$ cat src/rtl/tvm_dma_copy.sv
// tvm_dma_copy: device-side copy initiator for the host memory bridge.
// A start command issues one read and one write request to the bridge. Words
// are drained from the bridge read stream into a small staging FIFO and
// refilled from its head into the bridge write stream.
//
// state | meaning
// IDLE  | waiting for start; start is only sampled here
// REQ   | one-cycle host read/write request pulse
// XFER  | moving words read stream -> FIFO -> write stream
// DONE  | one-cycle completion pulse
//
// Ports:
//   clk, rst                           clock, synchronous active-high reset
//   start, src_addr, dst_addr, size    copy command
//   busy, done                         status
//   host_read_req/addr/size            read request to the bridge
//   host_write_req/addr/size           write request to the bridge
//   read_en, read_data, read_data_valid        bridge read stream
//   write_en, write_data, write_data_ready     bridge write stream
module tvm_dma_copy #(
   parameter int DATA_WIDTH = 8,
   parameter int ADDR_WIDTH = 32,
   parameter int SIZE_WIDTH = 32,
   parameter int FIFO_DEPTH = 4
) (
   input  logic                  clk,
   input  logic                  rst,
   input  logic                  start,
   input  logic [ADDR_WIDTH-1:0] src_addr,
   input  logic [ADDR_WIDTH-1:0] dst_addr,
   input  logic [SIZE_WIDTH-1:0] size,
   output logic                  busy,
   output logic                  done,
   output logic                  host_read_req,
   output logic [ADDR_WIDTH-1:0] host_read_addr,
   output logic [SIZE_WIDTH-1:0] host_read_size,
   output logic                  host_write_req,
   output logic [ADDR_WIDTH-1:0] host_write_addr,
   output logic [SIZE_WIDTH-1:0] host_write_size,
   output logic                  read_en,
   input  logic [DATA_WIDTH-1:0] read_data,
   input  logic                  read_data_valid,
   output logic                  write_en,
   output logic [DATA_WIDTH-1:0] write_data,
   input  logic                  write_data_ready
);

   localparam int PW = $clog2(FIFO_DEPTH);
   localparam int CW = PW + 1;

   typedef enum logic [1:0] {S_IDLE, S_REQ, S_XFER, S_DONE} state_t;

   state_t                state_q, state_d;
   logic [ADDR_WIDTH-1:0] src_q, src_d, dst_q, dst_d;
   logic [SIZE_WIDTH-1:0] size_q, size_d;
   logic [SIZE_WIDTH-1:0] rd_rem_q, rd_rem_d, wr_rem_q, wr_rem_d;
   logic [PW-1:0]         wr_ptr_q, wr_ptr_d, rd_ptr_q, rd_ptr_d;
   logic [CW-1:0]         count_q, count_d;
   logic [DATA_WIDTH-1:0] mem_q [FIFO_DEPTH];
   logic [DATA_WIDTH-1:0] mem_d [FIFO_DEPTH];

   logic fifo_full, fifo_empty;

   assign fifo_full  = (count_q == CW'(FIFO_DEPTH));
   assign fifo_empty = (count_q == '0);

   assign busy            = (state_q != S_IDLE);
   assign done            = (state_q == S_DONE);
   assign host_read_req   = (state_q == S_REQ);
   assign host_write_req  = (state_q == S_REQ);
   assign host_read_addr  = src_q;
   assign host_write_addr = dst_q;
   assign host_read_size  = size_q;
   assign host_write_size = size_q;

   assign read_en  = (state_q == S_XFER) && read_data_valid && (rd_rem_q != '0) && !fifo_full;
   assign write_en = (state_q == S_XFER) && !fifo_empty && write_data_ready;
   // Gated so the data output reads 0 while nothing is staged (including after reset).
   assign write_data = fifo_empty ? '0 : mem_q[rd_ptr_q];

   always_comb begin
      state_d  = state_q;
      src_d    = src_q;
      dst_d    = dst_q;
      size_d   = size_q;
      rd_rem_d = rd_rem_q;
      wr_rem_d = wr_rem_q;
      wr_ptr_d = wr_ptr_q;
      rd_ptr_d = rd_ptr_q;
      count_d  = count_q;
      mem_d    = mem_q;

      case (state_q)
         S_IDLE: begin
            if (start) begin
               src_d    = src_addr;
               dst_d    = dst_addr;
               size_d   = size;
               rd_rem_d = size;
               wr_rem_d = size;
               state_d  = (size != '0) ? S_REQ : S_DONE;
            end
         end
         S_REQ:  state_d = S_XFER;
         S_XFER: begin
            if (read_en) begin
               mem_d[wr_ptr_q] = read_data;
               wr_ptr_d        = wr_ptr_q + PW'(1);
               rd_rem_d        = rd_rem_q - SIZE_WIDTH'(1);
            end
            if (write_en) begin
               rd_ptr_d = rd_ptr_q + PW'(1);
               if (wr_rem_q != '0) wr_rem_d = wr_rem_q - SIZE_WIDTH'(1);
               if (wr_rem_q == SIZE_WIDTH'(1)) state_d = S_DONE;
            end
            // Push and pop together leave occupancy unchanged.
            if (read_en && !write_en)      count_d = count_q + CW'(1);
            else if (!read_en && write_en) count_d = count_q - CW'(1);
         end
         S_DONE: state_d = S_IDLE;
         default: state_d = S_IDLE;
      endcase
   end

   always_ff @(posedge clk) begin
      if (rst) begin
         state_q  <= S_IDLE;
         src_q    <= '0;
         dst_q    <= '0;
         size_q   <= '0;
         rd_rem_q <= '0;
         wr_rem_q <= '0;
         wr_ptr_q <= '0;
         rd_ptr_q <= '0;
         count_q  <= '0;
      end else begin
         state_q  <= state_d;
         src_q    <= src_d;
         dst_q    <= dst_d;
         size_q   <= size_d;
         rd_rem_q <= rd_rem_d;
         wr_rem_q <= wr_rem_d;
         wr_ptr_q <= wr_ptr_d;
         rd_ptr_q <= rd_ptr_d;
         count_q  <= count_d;
      end
   end

   // Storage needs no reset: the occupancy count decides what is valid.
   always_ff @(posedge clk) begin
      mem_q <= mem_d;
   end

endmodule

$ cat config.mk
export PLATFORM = asap7
export DESIGN_NAME = tvm_dma_copy
export DESIGN_NICKNAME = d
export VERILOG_FILES = /design/src/rtl/tvm_dma_copy.sv
export SDC_FILE = /design/constraint.sdc
export NUM_CORES = 1
export LEC_CHECK = 0
export BUFFER_PORTS_ARGS = -buffer_cell BUFx2_ASAP7_75t_R
export CAP_MARGIN = 30
export CORE_ASPECT_RATIO = 0.9
export CORE_UTILIZATION = 44
export CORNER = WC
export CTS_CLUSTER_DIAMETER = 5
export DETAILED_ROUTE_END_ITERATION = 7
export PLACE_DENSITY = 0.65
export SETUP_SLACK_MARGIN = 50.0
export SYNTH_ARGS = -nofsm -noshare
export SYNTH_HDL_FRONTEND = slang
export SYNTH_SLANG_ARGS = --single-unit
$ cat constraint.sdc
# times in ps, capacitances in fF
create_clock -name clk -period 769 [get_ports clk]
set_input_delay 76.9 -clock clk [delete_from_list [all_inputs] [get_ports clk]]
set_output_delay 76.9 -clock clk [all_outputs]
set_load 3 [all_outputs]
$ cat asap7_excerpts/config.mk
# Excerpt of asap7/config.mk
# The design's config.mk overrides what is set with ?=.
export DONT_USE_CELLS          = *x1p*_ASAP7* *xp*_ASAP7*
export DONT_USE_CELLS          += SDF* ICG*
export PLACE_DENSITY ?= 0.60
export MIN_ROUTING_LAYER       ?= M2
export MIN_CLK_ROUTING_LAYER   ?= M4
export MAX_ROUTING_LAYER       ?= M7
$ cat asap7_excerpts/tech.lef
# Excerpt of asap7/lef/asap7_tech_1x_201209.lef
LAYER M1
  TYPE ROUTING ;
  DIRECTION VERTICAL ;
  PITCH 0.036 ;
  WIDTH 0.018 ;
END M1
LAYER M2
  TYPE ROUTING ;
  DIRECTION HORIZONTAL ;
  WIDTH 0.018 ;
  PITCH 0.045 0.036 ;
END M2
LAYER M3
  TYPE ROUTING ;
  DIRECTION VERTICAL ;
  PITCH 0.036 ;
  WIDTH 0.018 ;
END M3
LAYER M4
  TYPE ROUTING ;
  DIRECTION HORIZONTAL ;
  PITCH 0.048 ;
  WIDTH 0.024 ;
END M4
LAYER M5
  TYPE ROUTING ;
  DIRECTION VERTICAL ;
  PITCH 0.048 ;
  WIDTH 0.024 ;
END M5
LAYER M6
  TYPE ROUTING ;
  DIRECTION HORIZONTAL ;
  PITCH 0.064 ;
  WIDTH 0.032 ;
END M6
LAYER M7
  TYPE ROUTING ;
  DIRECTION VERTICAL ;
  PITCH 0.064 ;
  WIDTH 0.032 ;
  TYPE ROUTING ;
  DIRECTION VERTICAL ;
END M7
# Excerpt of asap7/lef/asap7sc7p5t_28_R_1x_220121a.lef
SITE asap7sc7p5t
  CLASS CORE ;
  SIZE 0.054 BY 0.270 ;
END asap7sc7p5t
$ cat asap7_excerpts/setRC.tcl
# Excerpt of asap7/setRC.tcl
# kohm/um and fF/um, for estimates until the routed wires are extracted.
set_layer_rc -layer M2 -resistance 4.62311E-02 -capacitance 1.84542E-01
set_layer_rc -layer M3 -resistance 3.63251E-02 -capacitance 1.53955E-01
set_layer_rc -layer M4 -resistance 2.03083E-02 -capacitance 1.89434E-01
set_layer_rc -layer M5 -resistance 1.93005E-02 -capacitance 1.71593E-01
set_layer_rc -layer M6 -resistance 1.18619E-02 -capacitance 1.76146E-01
set_layer_rc -layer M7 -resistance 1.25311E-02 -capacitance 1.47030E-01
set_wire_rc -signal -resistance 3.23151E-02 -capacitance 1.73323E-01
set_wire_rc -clock -resistance 5.13971E-02 -capacitance 1.44549E-01
$ cat asap7_excerpts/cells.lib
/* Excerpt of the cell library that the flow read, with its values unchanged. It holds, for a
   selection of cell families, the type with the most total area after synthesis of the first run.
   It also covers part of the worst setup path after layout of the first run. Delay tables are given
   for some arcs of that path, cut to the rows and columns near its slews and loads. Units and
   nominal conditions, the same in each file, are given once. Everything else is left out. */
/* asap7/lib/NLDM/asap7sc7p5t_INVBUF_RVT_SS_nldm_220122.lib.gz */
library (asap7sc7p5t_INVBUF_RVT_SS_nldm_211120) {
  delay_model : table_lookup;
  capacitive_load_unit (1,ff);
  leakage_power_unit : "1pW";
  time_unit : "1ps";
  voltage_unit : "1V";
  nom_temperature : 100;
  nom_voltage : 0.63;
  operating_conditions (PVT_0P63V_100C) {
    process : 1;
    temperature : 100;
    voltage : 0.63;
  }
  lu_table_template (delay_template_7x7_x1) {
    variable_1 : input_net_transition;
    variable_2 : total_output_net_capacitance;
  }
  cell (BUFx2_ASAP7_75t_R) {
    area : 0.0729;
    leakage_power () {
      value : 1885.9;
    }
    pin (Y) {
      direction : output;
      function : "A";
      timing () {
        related_pin : "A";
        timing_sense : positive_unate;
        timing_type : combinational;
        cell_rise (delay_template_7x7_x1) {
          index_1 ("40, 80");
          index_2 ("2.88, 5.76, 11.52");
          values ( \
            "41.9959, 51.6744, 70.2806", \
            "52.3365, 62.1418, 80.8792" \
          );
        }
        cell_fall (delay_template_7x7_x1) {
          index_1 ("10, 20, 40");
          index_2 ("2.88, 5.76");
          values ( \
            "33.9744, 41.8852", \
            "37.607, 45.5072", \
            "44.6455, 52.5143" \
          );
        }
      }
    }
    pin (A) {
      direction : input;
      capacitance : 0.5065;
    }
  }
  cell (INVx1_ASAP7_75t_R) {
    area : 0.04374;
    pin (Y) {
      direction : output;
      function : "!A";
      timing () {
        related_pin : "A";
        timing_sense : negative_unate;
        timing_type : combinational;
        cell_fall (delay_template_7x7_x1) {
          index_1 ("20, 40");
          index_2 ("1.44, 2.88");
          values ( \
            "17.2632, 24.2587", \
            "23.5335, 31.9242" \
          );
        }
      }
    }
    pin (A) {
      direction : input;
      capacitance : 0.578766;
    }
  }
}
/* asap7/lib/NLDM/asap7sc7p5t_OA_RVT_SS_nldm_211120.lib.gz */
library (asap7sc7p5t_OA_RVT_SS_nldm_211120) {
  cell (OA211x2_ASAP7_75t_R) {
    area : 0.11664;
    leakage_power () {
      value : 2244.72;
    }
    pin (Y) {
      direction : output;
      function : "(A1 * B * C) + (A2 * B * C)";
    }
    pin (A1) {
      direction : input;
      capacitance : 0.452518;
    }
    pin (A2) {
      direction : input;
      capacitance : 0.481403;
    }
    pin (B) {
      direction : input;
      capacitance : 0.364942;
    }
    pin (C) {
      direction : input;
      capacitance : 0.375156;
    }
  }
}
/* asap7/lib/NLDM/asap7sc7p5t_SEQ_RVT_SS_nldm_220123.lib */
library (asap7sc7p5t_SEQ_RVT_SS_nldm_220123) {
  lu_table_template (delay_template_7x7) {
    variable_1 : input_net_transition;
    variable_2 : total_output_net_capacitance;
  }
  cell (DFFHQNx1_ASAP7_75t_R) {
    area : 0.2916;
    leakage_power () {
      value : 3148.24;
    }
    pin (QN) {
      direction : output;
      function : "IQN";
      timing () {
        related_pin : "CLK";
        timing_sense : non_unate;
        timing_type : rising_edge;
        cell_rise (delay_template_7x7) {
          index_1 ("20, 40");
          index_2 ("2.88, 5.76, 11.52");
          values ( \
            "94.5251, 115.641, 153.635", \
            "101.323, 122.435, 160.434" \
          );
        }
      }
    }
    pin (CLK) {
      direction : input;
      capacitance : 0.446638;
    }
    pin (D) {
      direction : input;
      capacitance : 0.524726;
    }
    ff (IQN,IQNN) {
      clocked_on : "CLK";
      next_state : "!D";
    }
  }
}
/* asap7/lib/NLDM/asap7sc7p5t_SIMPLE_RVT_SS_nldm_211120.lib.gz */
library (asap7sc7p5t_SIMPLE_RVT_SS_nldm_211120) {
  lu_table_template (delay_template_7x7_x1) {
    variable_1 : input_net_transition;
    variable_2 : total_output_net_capacitance;
  }
  cell (AND5x2_ASAP7_75t_R) {
    area : 0.2916;
    pin (Y) {
      direction : output;
      function : "(A * B * C * D * E)";
      timing () {
        related_pin : "C";
        timing_sense : positive_unate;
        timing_type : combinational;
        cell_rise (delay_template_7x7_x1) {
          index_1 ("40, 80");
          index_2 ("5.76, 11.52");
          values ( \
            "79.0701, 99.7352", \
            "86.6662, 107.408" \
          );
        }
      }
    }
    pin (A) {
      direction : input;
      capacitance : 0.930814;
    }
    pin (B) {
      direction : input;
      capacitance : 0.885103;
    }
    pin (C) {
      direction : input;
      capacitance : 0.912315;
    }
    pin (D) {
      direction : input;
      capacitance : 0.881985;
    }
    pin (E) {
      direction : input;
      capacitance : 0.86807;
    }
  }
  cell (OR2x2_ASAP7_75t_R) {
    area : 0.08748;
    leakage_power () {
      value : 1874.86;
    }
    pin (Y) {
      direction : output;
      function : "(A) + (B)";
      timing () {
        related_pin : "B";
        timing_sense : positive_unate;
        timing_type : combinational;
        cell_rise (delay_template_7x7_x1) {
          index_1 ("10, 20, 40");
          index_2 ("1.44, 2.88");
          values ( \
            "27.3071, 32.6016", \
            "30.8943, 36.2329", \
            "37.8395, 43.1584" \
          );
        }
      }
    }
    pin (A) {
      direction : input;
      capacitance : 0.473034;
    }
    pin (B) {
      direction : input;
      capacitance : 0.486821;
    }
  }
}
* Cells and area after synthesis of the first run, for the excerpt's cell types
** Instances and area
- DFFHQNx1 :: count 201, area 58.612 µm²
- BUFx2 :: count 247, area 18.006 µm²
- OA211x2 :: count 118, area 13.764 µm²
- OR2x2 :: count 99, area 8.661 µm²
- INVx1 :: count 138, area 6.036 µm²
- AND5x2 :: count 1, area 0.292 µm²
- types not in the excerpt (26) :: count 522, area 52.269 µm²
- all cells :: count 1326, area 157.639 µm²

* Cell delays on the worst setup path of the routed design of the first run
Extracted parasitics: loads include the wires, and delays are computed at the effective capacitance, not at the whole load.
** Start of the path
- Path kind :: register to output
- Clock arrival at the launching flip-flop :: 135.7 ps
** Arc by arc
- DFFHQNx1 :: timing arc CLK->QN, transitions rise->rise, wire delay to the input 0.0 ps, slew at the input 20.5 ps, fanout 5, output load 3.33 fF, cell delay 97.8 ps
- AND5x2 :: timing arc C->Y, transitions rise->rise, wire delay to the input 0.4 ps, slew at the input 65.9 ps, fanout 4, output load 2.31 fF, cell delay 71.5 ps
- AND4x2 :: timing arc D->Y, transitions rise->rise, wire delay to the input 0.3 ps, slew at the input 31.8 ps, fanout 8, output load 5.47 fF, cell delay 75.2 ps
- AND4x2 :: timing arc D->Y, transitions rise->rise, wire delay to the input 0.9 ps, slew at the input 56.0 ps, fanout 5, output load 4.33 fF, cell delay 74.2 ps
- BUFx2 :: timing arc A->Y, transitions rise->rise, wire delay to the input 1.1 ps, slew at the input 49.4 ps, fanout 5, output load 4.19 fF, cell delay 48.7 ps
- OR2x2 :: timing arc B->Y, transitions rise->rise, wire delay to the input 0.2 ps, slew at the input 37.1 ps, fanout 3, output load 2.26 fF, cell delay 39.8 ps
- INVx1 :: timing arc A->Y, transitions rise->fall, wire delay to the input 0.1 ps, slew at the input 25.0 ps, fanout 2, output load 1.50 fF, cell delay 19.1 ps
- BUFx2 :: timing arc A->Y, transitions fall->fall, wire delay to the input 0.1 ps, slew at the input 21.1 ps, fanout 1, output load 3.16 fF, cell delay 38.6 ps
** At the end point
- Arrival :: 604.2 ps
- Required time :: 692.1 ps
- Slack :: 87.9 ps

==> results.json, run 1 <==
{
  "status": "complete, no violations",
  "m4WireLength_um": 369,
  "dr.first_iter.drc_count": 260,
  "core-area_um2": 354,
  "dpl_worst_slack_ps": 160,
  "intPower_mw": 0.568,
  "hp-start": "rst",
  "io_pins": 251,
  "fin_skew_ps": 12.5,
  "grt-ovfl-total": 0,
  "cp-start-kind": "flip-flop",
  "maxSlewViolCount": 0,
  "clock_path_buffers": 3,
  "place_area_um2": 163,
  "synth_cell_types": 32,
  "dieWidth_um": 22.0,
  "crit_type": "flip-flop to primary output",
  "clock_latency_ps": 140,
  "avgSynthCellArea_um2": 0.119,
  "worstPathRequired_ps": 692,
  "yosys.area_share.adder_pct": 0,
  "crit_arrival_ps": 604,
  "setup_ws_ps": 87.9,
  "setup_viol": 0,
  "first_pass_iters": 4,
  "hold_ws_ps": 8.24,
  "switchingPower_mw": 0.216,
  "routed_wl_um": 3720,
  "gp_congestion": 0.550,
  "fin_util_pct": 51.3,
  "numClockSinks": 201,
  "grt_max_degree": 104,
  "die_y_um": 20.0,
  "tightest_slew_ps": 276,
  "cts_buffers": 37,
  "fmax_mhz": 1470,
  "whs_path_depth": 2,
  "rr_endpoint": "wr_rem_q[29]$_SDFFE_PP0P_",
  "syn_area_um2": 158,
  "track_usage_pct": 9.83,
  "h-tree-depth": 2,
  "grt_pass1_wl_um": 5680,
  "hold_class": "primary input to flip-flop",
  "synthToLayoutAreaGrowth_pct": 15.2,
  "synth-seq-area-share_pct": 37.2,
  "rows": 66,
  "synth-simple-area-share_pct": 20.8,
  "synthCells": 1326,
  "drv_cap": 0,
  "stdcell_area_um2": 182,
  "yosys_register_bits": 201,
  "synth_compound_area_share_pct": 25.8,
  "final_nets": 1609,
  "period_minus_slack_ps": 681,
  "p_leak_nw": 2230,
  "dp_hpwl_um": 2460,
  "min_period_over_period_pct": 88.6,
  "avgRoutedWirePerCell_um": 2.24,
  "syn-num-nets": 1435,
  "powerDensity_mw_per_mm2": 4330,
  "cp_max_fo": 8,
  "cts_root_buf": "BUFx4",
  "power_mw": 0.786,
  "swShare_pct": 27.5,
  "synth_comb_area_leader": "compound AO/OA/AOI/OAI gates",
  "grt_pass1_vias": 11100,
  "synth_top_area_share_pct": 37.2,
  "route.layer.m2.wl_um": 1480,
  "fin_tns_setup_ps": 0,
  "drive_above_1_share_pct": 50.0,
  "path_clk_slew_ps": 21,
  "cts_tree": "built",
  "postRouteAntennaNets": 0,
  "relSlewSlack_pct": 13.9,
  "port-buffer-count": 250,
  "instances_no_fill": 1659,
  "synth_area_leaders": "DFFHQNx1 37%, BUFx2 11%, OA211x2 8.7%, OR2x2 5.5%, AO21x1 4.7%",
  "synthXorXnorAreaFrac_pct": 0.509,
  "viasPerCell": 7.39,
  "p_comb_share_pct": 24.7,
  "num_vias": 12300,
  "end_kind": "primary output",
  "wl_m3_um": 1690,
  "r2r-start": "wr_rem_q[3]$_SDFFE_PP0P_",
  "start_util_pct": 44.5,
  "rsz0062_at_grt": "no",
  "die_area_um2": 438,
  "antenna_cells": 0,
  "yosys_warnings": 1,
  "worst-r2r-cell-count": 7,
  "hold_violations": 0,
  "synth_top_cell_by_area": "DFFHQNx1",
  "seqPwrFrac_pct": 38.2,
  "whs_endpoint": "rd_rem_q[2]$_SDFFE_PP0P_",
  "vdd_drop_max_uv": 1420,
  "place_inst": 1475,
  "drcViolationCount": 0,
  "r2r_slack_ps": 169,
  "clkPwrFrac_pct": 37.1
}
## how the worst max path moves through the flow
stage               slack (ps)                       end                      start
floorplan                  247  rd_rem_q[0]$_SDFFE_PP0P_  rd_rem_q[18]$_SDFFE_PP0P_
global placement           168       mem_q[13]$_DFFE_PP_  rd_rem_q[18]$_SDFFE_PP0P_
detailed placement         160       mem_q[11]$_DFFE_PP_  rd_rem_q[18]$_SDFFE_PP0P_
CTS                         65                   read_en  rd_rem_q[18]$_SDFFE_PP0P_
global route                61                   read_en  rd_rem_q[18]$_SDFFE_PP0P_
finish                      88                   read_en  rd_rem_q[18]$_SDFFE_PP0P_
## cell families (layout without fill, tap and decap cells)
logic type / count (synthesis) / in the layout
and+or+nand+nor: 359 / 359
buffers and inverters: 390 / 591
AOI/OAI and AO/OA: 371 / 371
DFF: 201 / 201
xor gates and xnor gates: 5 / 5
## cells in the mapped netlist, drive strengths merged
library cell and n:
AO21 84, AND2 42, AO33 2, NOR2 56, OR5 3, NOR3 4, AO22 8, AOI22 1
INV 138, BUF 252, AO32 58, OA211 118, OAI21 42, OR2 99, NAND2 62, AOI211 2
OR4 11, OR3 4, DFFHQN 201, AOI21 16, OAI22 1, XOR2 1, XNOR2 4, AND5 11
AND3 40, AND4 27, OA21 39
## power groups by stage
stage	registers, mW	clock network [mW]	logic [mW]
final	0.300	0.291	0.194
after global routing	0.302	0.305	0.203
after CTS	0.300	0.295	0.193
after detailed placement	0.307	0	0.185
after global placement	0.307	0	0.184
after floorplan	0.305	0	0.166
## area by class of cell
| cell class | count | area, um2 |
|---|---|---|
| repair buffers | 387 | 28.6 |
| inverters | 138 | 6.08 |
| fillers | 1832 | 173 |
| well taps | 132 | 3.85 |
| clock buffers | 57 | 9.42 |
| flip-flops and latches | 201 | 58.6 |
| clock inverters | 9 | 0.685 |
| multi-input cells | 735 | 74.3 |
## state kept, by name, indices dropped and copies added, names as in the netlist
name / flops
count_q: 3
state_q: 2
wr_rem_q: 32
rd_rem_q: 32
wr_ptr_q: 2
host_write_addr: 32
host_read_addr: 32
mem_q: 32
host_read_size: 32
rd_ptr_q: 2
## cell usage in the layout (no fill, tap or decap), types with 16 or more instances in the layout
master    synthesis  final
OAI21x1          42     42
AND2x2           42     42
OA21x2           39     39
AOI21x1          16     16
INVx1           138    137
DFFHQNx1        201    200
BUFx8             0     34
BUFx2           247    382
OA211x2         118    118
AO21x1           84     84
NAND2x1          62     62
NOR2x1           56     56
AND4x1           26     25
OR2x2            99     99
AND3x1           40     40
AO32x1           58     58
## per-layer routing
layer	vias up	GRT usage [%]	part of all wire, %
M1	4750	-	-
M2	6491	23.8	40
M3	829	18.3	46
M4	195	2.89	9.9
M5	0	3.18	4.7
M6	0	0	0
M7	-	0	0
## critical path: stages, from the launching register on
cell and delay, ps:
DFFHQNx1 98, AND5x2 72, AND4x2 75, AND4x2 74, BUFx2 49, OR2x2 40
INVx1 19, BUFx2 39
## what timing repair did
action	4_1_cts	5_1_grt
hold buffers	102	13
pin swaps	0	1
setup buffers	0	3
resized for setup	1	0
setup endpoints to repair	1	1
hold endpoints to repair	119	16
No activity file was read; power rests on OpenSTA's default activity.
==> run 2: changes to the inputs <==
--- a/config.mk
+++ b/config.mk
@@ -5,6 +5,7 @@
 export SDC_FILE = /design/constraint.sdc
 export NUM_CORES = 1
 export LEC_CHECK = 0
+export ABC_AREA = 1
 export BUFFER_PORTS_ARGS = -buffer_cell BUFx2_ASAP7_75t_R
 export CAP_MARGIN = 30
 export CORE_ASPECT_RATIO = 0.9
==> run 2 against run 1 <==
  * Hold slack better by 5.7 ps
  * Total power grew 13%
  * First-iteration DRC count is 12% lower
  * Critical path type is now flip-flop to flip-flop
  * Highest routed layer unchanged
==> results.json, run 2 <==
{
  "avgRoutedWirePerCell_um": 2.04,
  "place_area_um2": 174,
  "cp-start-kind": "flip-flop",
  "postRouteAntennaNets": 0,
  "cp_max_fo": 17,
  "yosys_warnings": 1,
  "vdd_drop_max_uv": 1570,
  "rsz0062_at_grt": "no",
  "dieWidth_um": 22.1,
  "synth_compound_area_share_pct": 32.4,
  "rows": 66,
  "num_vias": 12800,
  "clock_path_buffers": 3,
  "fin_util_pct": 56.0,
  "numClockSinks": 201,
  "dr.first_iter.drc_count": 230,
  "grt_max_degree": 98,
  "stdcell_area_um2": 199,
  "maxSlewViolCount": 0,
  "gp_congestion": 0.564,
  "io_pins": 251,
  "tightest_slew_ps": 312,
  "layout_common_cells": "485 x BUFx2, 222 x OA21x2, 201 x DFFHQNx1, 157 x INVx1, 144 x AO21x1",
  "async_flop_share_pct": 0,
  "fmax_mhz": 1560,
  "core-area_um2": 356,
  "drcViolationCount": 0,
  "avgSynthCellArea_um2": 0.122,
  "synthCells": 1308,
  "crit_type": "flip-flop to flip-flop",
  "fin_skew_ps": 14.2,
  "route.layer.m2.wl_um": 1500,
  "synthToLayoutAreaGrowth_pct": 25.1,
  "grt_pass1_wl_um": 5920,
  "cts_tree": "built",
  "p_leak_nw": 2450,
  "hold_ws_ps": 14.0,
  "m4WireLength_um": 302,
  "cts_buffers": 31,
  "syn_area_um2": 159,
  "start_util_pct": 44.7,
  "port-buffer-count": 250,
  "worstPathRequired_ps": 907,
  "synth-simple-area-share_pct": 18.0,
  "r2r_slack_ps": 126,
  "period_minus_slack_ps": 643,
  "end_kind": "flip-flop",
  "first_pass_iters": 2,
  "path_clk_slew_ps": 24,
  "antenna_cells": 0,
  "routed_wl_um": 3820,
  "synth_comb_area_leader": "compound AO/OA/AOI/OAI gates",
  "status": "complete, no violations",
  "syn-num-nets": 1417,
  "synth_cell_types": 32,
  "crit_arrival_ps": 781,
  "die_area_um2": 442,
  "synthXorXnorAreaFrac_pct": 2.62,
  "power_mw": 0.890,
  "die_y_um": 20.0,
  "grt-ovfl-total": 0,
  "relSlewSlack_pct": 2.42,
  "synth_top_area_share_pct": 36.8,
  "track_usage_pct": 10.1,
  "powerDensity_mw_per_mm2": 4470,
  "drive_above_1_share_pct": 48.5,
  "yosys.cell_count.top_type": "OA21x2",
  "synth_commonest_cells": "222 x OA21x2, 201 x DFFHQNx1, 160 x INVx1",
  "viasPerCell": 6.85,
  "clock_latency_ps": 152,
  "synth_top_cell_by_area": "DFFHQNx1",
  "grt_pass1_vias": 11900,
  "synth-seq-area-share_pct": 36.8,
  "synth_area_leaders": "DFFHQNx1 37%, OA21x2 14%, AO21x1 7.9%, AOI21x1 7.5%, NOR2x1 5.7%",
  "drv_cap": 0,
  "cts_root_buf": "BUFx4",
  "dp_hpwl_um": 2620,
  "synth-main-ff-cell": "DFFHQNx1",
  "hold_class": "primary input to flip-flop",
  "hold_violations": 0,
  "final_nets": 1829,
  "wl_m3_um": 1840,
  "fin_tns_setup_ps": 0,
  "ctsResizeCount": 0,
  "setup_viol": 0,
  "min_period_over_period_pct": 83.6,
  "yosys.area_share.adder_pct": 0,
  "yosys_register_bits": 201,
  "h-tree-depth": 1,
  "layout_commonest_cell": "BUFx2"
}
## run 2: cell types whose count changed after synthesis, moves of 58 or more
cell,delta
OA21x2,+183
BUFx2,-157
OA211x2,-118
OR2x2,-99
AOI21x1,+87
AO21x1,+60
AO32x1,-58
## run 2: path summary, 6_finish.rpt
| kind | startpoint | to | cells after the start |
|---|---|---|---|
| worst max-delay path | rd_rem_q[0]$_SDFFE_PP0P_ | mem_q[6]$_DFFE_PP_ | 9 |
| worst min-delay path | src_addr[3] | host_read_addr[3]$_SDFFE_PP0P_ | 4 |
| worst min register to register | rd_rem_q[14]$_SDFFE_PP0P_ | rd_rem_q[14]$_SDFFE_PP0P_ | 1 |
| worst max register to register | rd_rem_q[0]$_SDFFE_PP0P_ | mem_q[6]$_DFFE_PP_ | 9 |
## run 2: final cells by class
class,instances,area (um2)
Multi-Input combinational cell,835,84.5
Fill cell,1834,157
Clock buffer,46,8.37
Tap cell,132,3.85
Inverter,162,7.26
Clock inverter,8,0.729
Sequential cell,201,58.6
Timing Repair Buffer,489,36.0
## run 2: where the power goes
part | switching, mW | internal [mW] | leakage, nW
registers | 0.0258 | 0.299 | 577
logic | 0.153 | 0.136 | 1700
clock network | 0.101 | 0.173 | 174
## run 2: logic make-up (layout without fill, tap and decap cells)
family          count (synthesis)  after routing
buf+inv                       272            705
simple gates                  304            304
flops                         201            201
compound gates                505            505
xor+xnor                       26             26
## run 2: metrics by stage
stage,setup WS (ps),cells
final,126,1873
after floorplan,255,1308
after global routing,107,1873
after detailed placement,125,1591
after CTS,78.5,1856
after global placement,140,1591
## run 2: metal layers
metal | share of wire, % | up-vias | track usage (%)
M1 | - | 5094 | -
M2 | 39 | 6880 | 23.6
M3 | 48 | 652 | 20.3
M4 | 7.9 | 204 | 2.49
M5 | 4.8 | 0 | 2.97
M6 | 0 | 0 | 0
M7 | 0 | - | 0
## run 2: worst max-delay path, stage by stage (launching register included)
cell and delay (ps):
DFFHQNx1 108, NAND2x2 44, NOR2x2 41, NAND2x2 44, NOR2x2 50, AOI21x1 53
BUFx2 55, AND3x1 136, NOR2x1 44, AO21x2 45
## run 2: timing repair
item,CTS,global route
setup buffers,0,5
hold buffers,211,12
endpoints found under the setup margin,0,1
hold endpoints to repair,167,12
==> run 3: changes to the inputs <==
--- a/config.mk
+++ b/config.mk
@@ -13,7 +13,7 @@
 export CORNER = WC
 export CTS_CLUSTER_DIAMETER = 5
 export DETAILED_ROUTE_END_ITERATION = 7
-export PLACE_DENSITY = 0.65
+export PLACE_DENSITY = 0.68
 export SETUP_SLACK_MARGIN = 50.0
 export SYNTH_ARGS = -nofsm -noshare
 export SYNTH_HDL_FRONTEND = slang
==> constraint.sdc (replaced) <==
# times in ps, capacitances in fF
create_clock -name clk -period 520 [get_ports clk]
set_input_delay 52 -clock clk [delete_from_list [all_inputs] [get_ports clk]]
set_output_delay 52 -clock clk [all_outputs]
set_load 3 [all_outputs]
==> run 3 against run 2 <==
  * Sequential cell count unchanged
  * Critical endpoint is now read_en
  * Cell count up 10%
  * Critical path type is now flip-flop to primary output
  * Largest power group is now combinational logic
  * Sequential share of layout area down 2.2 points
==> results.json, run 3 (same netlist as run 2, synthesis figures left out) <==
{
  "status": "complete, no violations",
  "hold_class": "primary input to flip-flop",
  "worst-r2r-cell-count": 10,
  "first_pass_iters": 4,
  "hold_ws_ps": 9.14,
  "die_y_um": 20.0,
  "cpPeakStageDelay_ps": 95,
  "drv_cap": 0,
  "crit_type": "flip-flop to primary output",
  "path_buf_inv": 2,
  "fin_skew_ps": 13.9,
  "gp_congestion": 0.574,
  "path_cells": "NAND2x2, NOR2x2, NAND2x2, NOR2x2, AOI21x1, BUFx6f, BUFx6f",
  "viasPerCell": 6.74,
  "avgRoutedWirePerCell_um": 2.04,
  "powerDensity_mw_per_mm2": 6270,
  "path_clk_slew_ps": 24,
  "seqPwrFrac_pct": 35.0,
  "clock_latency_ps": 152,
  "tightest_slew_ps": 218,
  "r2r-start": "rd_rem_q[1]$_SDFFE_PP0P_",
  "dieWidth_um": 22.1,
  "layout_common_cells": "640 x BUFx2, 222 x OA21x2, 201 x DFFHQNx1, 153 x INVx1, 144 x AO21x1",
  "intPower_mw": 0.913,
  "layout_commonest_cell": "BUFx2",
  "cp-start-kind": "flip-flop",
  "crit_slowest_cell": "DFFHQNx1",
  "cts_tree": "built",
  "critPathCapture": "read_en",
  "grt_pass1_wl_um": 6430,
  "fmax_mhz": 2010,
  "cts_buffers": 30,
  "min_period_over_period_pct": 95.7,
  "p_leak_nw": 2780,
  "rows": 66,
  "track_usage_pct": 11.0,
  "hold_violations": 0,
  "core-area_um2": 356,
  "port-buffer-count": 250,
  "grt_max_degree": 69,
  "final_nets": 2015,
  "num_vias": 13900,
  "rr_endpoint": "rd_rem_q[5]$_SDFFE_PP0P_",
  "cts_root_buf": "BUFx4",
  "clock_path_buffers": 3,
  "worstPathRequired_ps": 468,
  "fillers": 1729,
  "vdd_drop_max_uv": 2320,
  "grt-ovfl-total": 0,
  "r2r_slack_ps": 40,
  "relSlewSlack_pct": 32.0,
  "io_pins": 251,
  "rsz0062_at_grt": "yes",
  "synthToLayoutAreaGrowth_pct": 35.0,
  "stdcell_area_um2": 215,
  "p_comb_share_pct": 36.7,
  "setup_viol": 0,
  "cp_top_family": "simple AND/OR/NAND/NOR gates",
  "cp_max_fo": 2,
  "h-tree-depth": 1,
  "critPathLaunch": "rd_rem_q[1]$_SDFFE_PP0P_",
  "die_area_um2": 442,
  "start_util_pct": 44.7,
  "dr.first_iter.drc_count": 196,
  "dp_hpwl_um": 2730,
  "routed_wl_um": 4210,
  "place_area_um2": 179,
  "drcViolationCount": 0,
  "postRouteAntennaNets": 0,
  "switchingPower_mw": 0.431,
  "seq_area_um2": 58.6,
  "clkPwrFrac_pct": 28.2,
  "swShare_pct": 32.0,
  "antenna_cells": 0,
  "end_kind": "primary output",
  "maxSlewViolCount": 0,
  "grt_pass1_vias": 12900,
  "crit_cells": 7,
  "multi_input_area_um2": 85.4,
  "period_minus_slack_ps": 497,
  "crit_arrival_ps": 445,
  "numClockSinks": 201,
  "drive_above_1_share_pct": 54.4,
  "fin_tns_setup_ps": 0
}
## run 3: layout make-up
type                            instances  area share, %
Multi-Input combinational cell        835           39.7
Sequential cell                       201           27.3
Timing Repair Buffer                  676           23.8
Clock buffer                           47           3.65
Inverter                              162           3.43
Tap cell                              132           1.79
Clock inverter                          7          0.292
## run 3: stage by stage
step | utilization [%] | cells | setup slack, ps | total power, mW
final | 60.4 | 2060 | 22.6 | 1.35
after CTS | 59.7 | 2044 | 23.2 | 1.34
after global routing | 60.4 | 2060 | -1.85 | 1.39
after floorplan | - | 1308 | 16.3 | 0.833
after detailed placement | 50.1 | 1650 | 24.0 | 0.916
after global placement | 50.1 | 1650 | 30.6 | 0.914
## run 3: timing repair
action | CTS | global route
gates cloned | 0 | 5
hold buffers | 312 | 3
setup buffers | 28 | 8
setup endpoints to repair | 65 | 190
gates resized for setup | 31 | 41
pin swaps | 16 | 11
hold endpoints to repair | 191 | 6
## run 3: worst min-delay path, delay by kind of cell
| family | cells | cell delay (ps) |
|---|---|---|
| buf+inv | 3 | 95 |
| compound gates | 2 | 33 |
## run 3: worst min-delay path by stage
stage / startpoint / endpoint / slack [ps] / cells past startpoint
global placement: dst_addr[15] / host_write_addr[15]$_SDFFE_PP0P_ / 95 / 2
CTS: size[23] / wr_rem_q[23]$_SDFFE_PP0P_ / 0.7 / 5
finish: size[11] / rd_rem_q[11]$_SDFFE_PP0P_ / 9 / 5
detailed placement: dst_addr[29] / host_write_addr[29]$_SDFFE_PP0P_ / 95 / 2
floorplan: read_data[0] / mem_q[24]$_DFFE_PP_ / 64 / 1
global route: src_addr[1] / host_read_addr[1]$_SDFFE_PP0P_ / 0.3 / 5
## run 3: layer usage
layer | track usage [%] | wire (um) | up-vias
M1 | - | - | 5467
M2 | 25.7 | 1590 | 7425
M3 | 22.4 | 2060 | 785
M4 | 2.45 | 389 | 199
M5 | 2.99 | 175 | 0
M6 | 0 | 0 | 0
M7 | 0 | 0 | -
## run 3: power by group through the flow
stage / clock network [mW] / registers, mW / logic [mW]
after floorplan: 0 / 0.488 / 0.345
after global placement: 0 / 0.484 / 0.429
after detailed placement: 0 / 0.484 / 0.432
after CTS: 0.382 / 0.472 / 0.483
after global routing: 0.396 / 0.475 / 0.516
final: 0.381 / 0.472 / 0.495
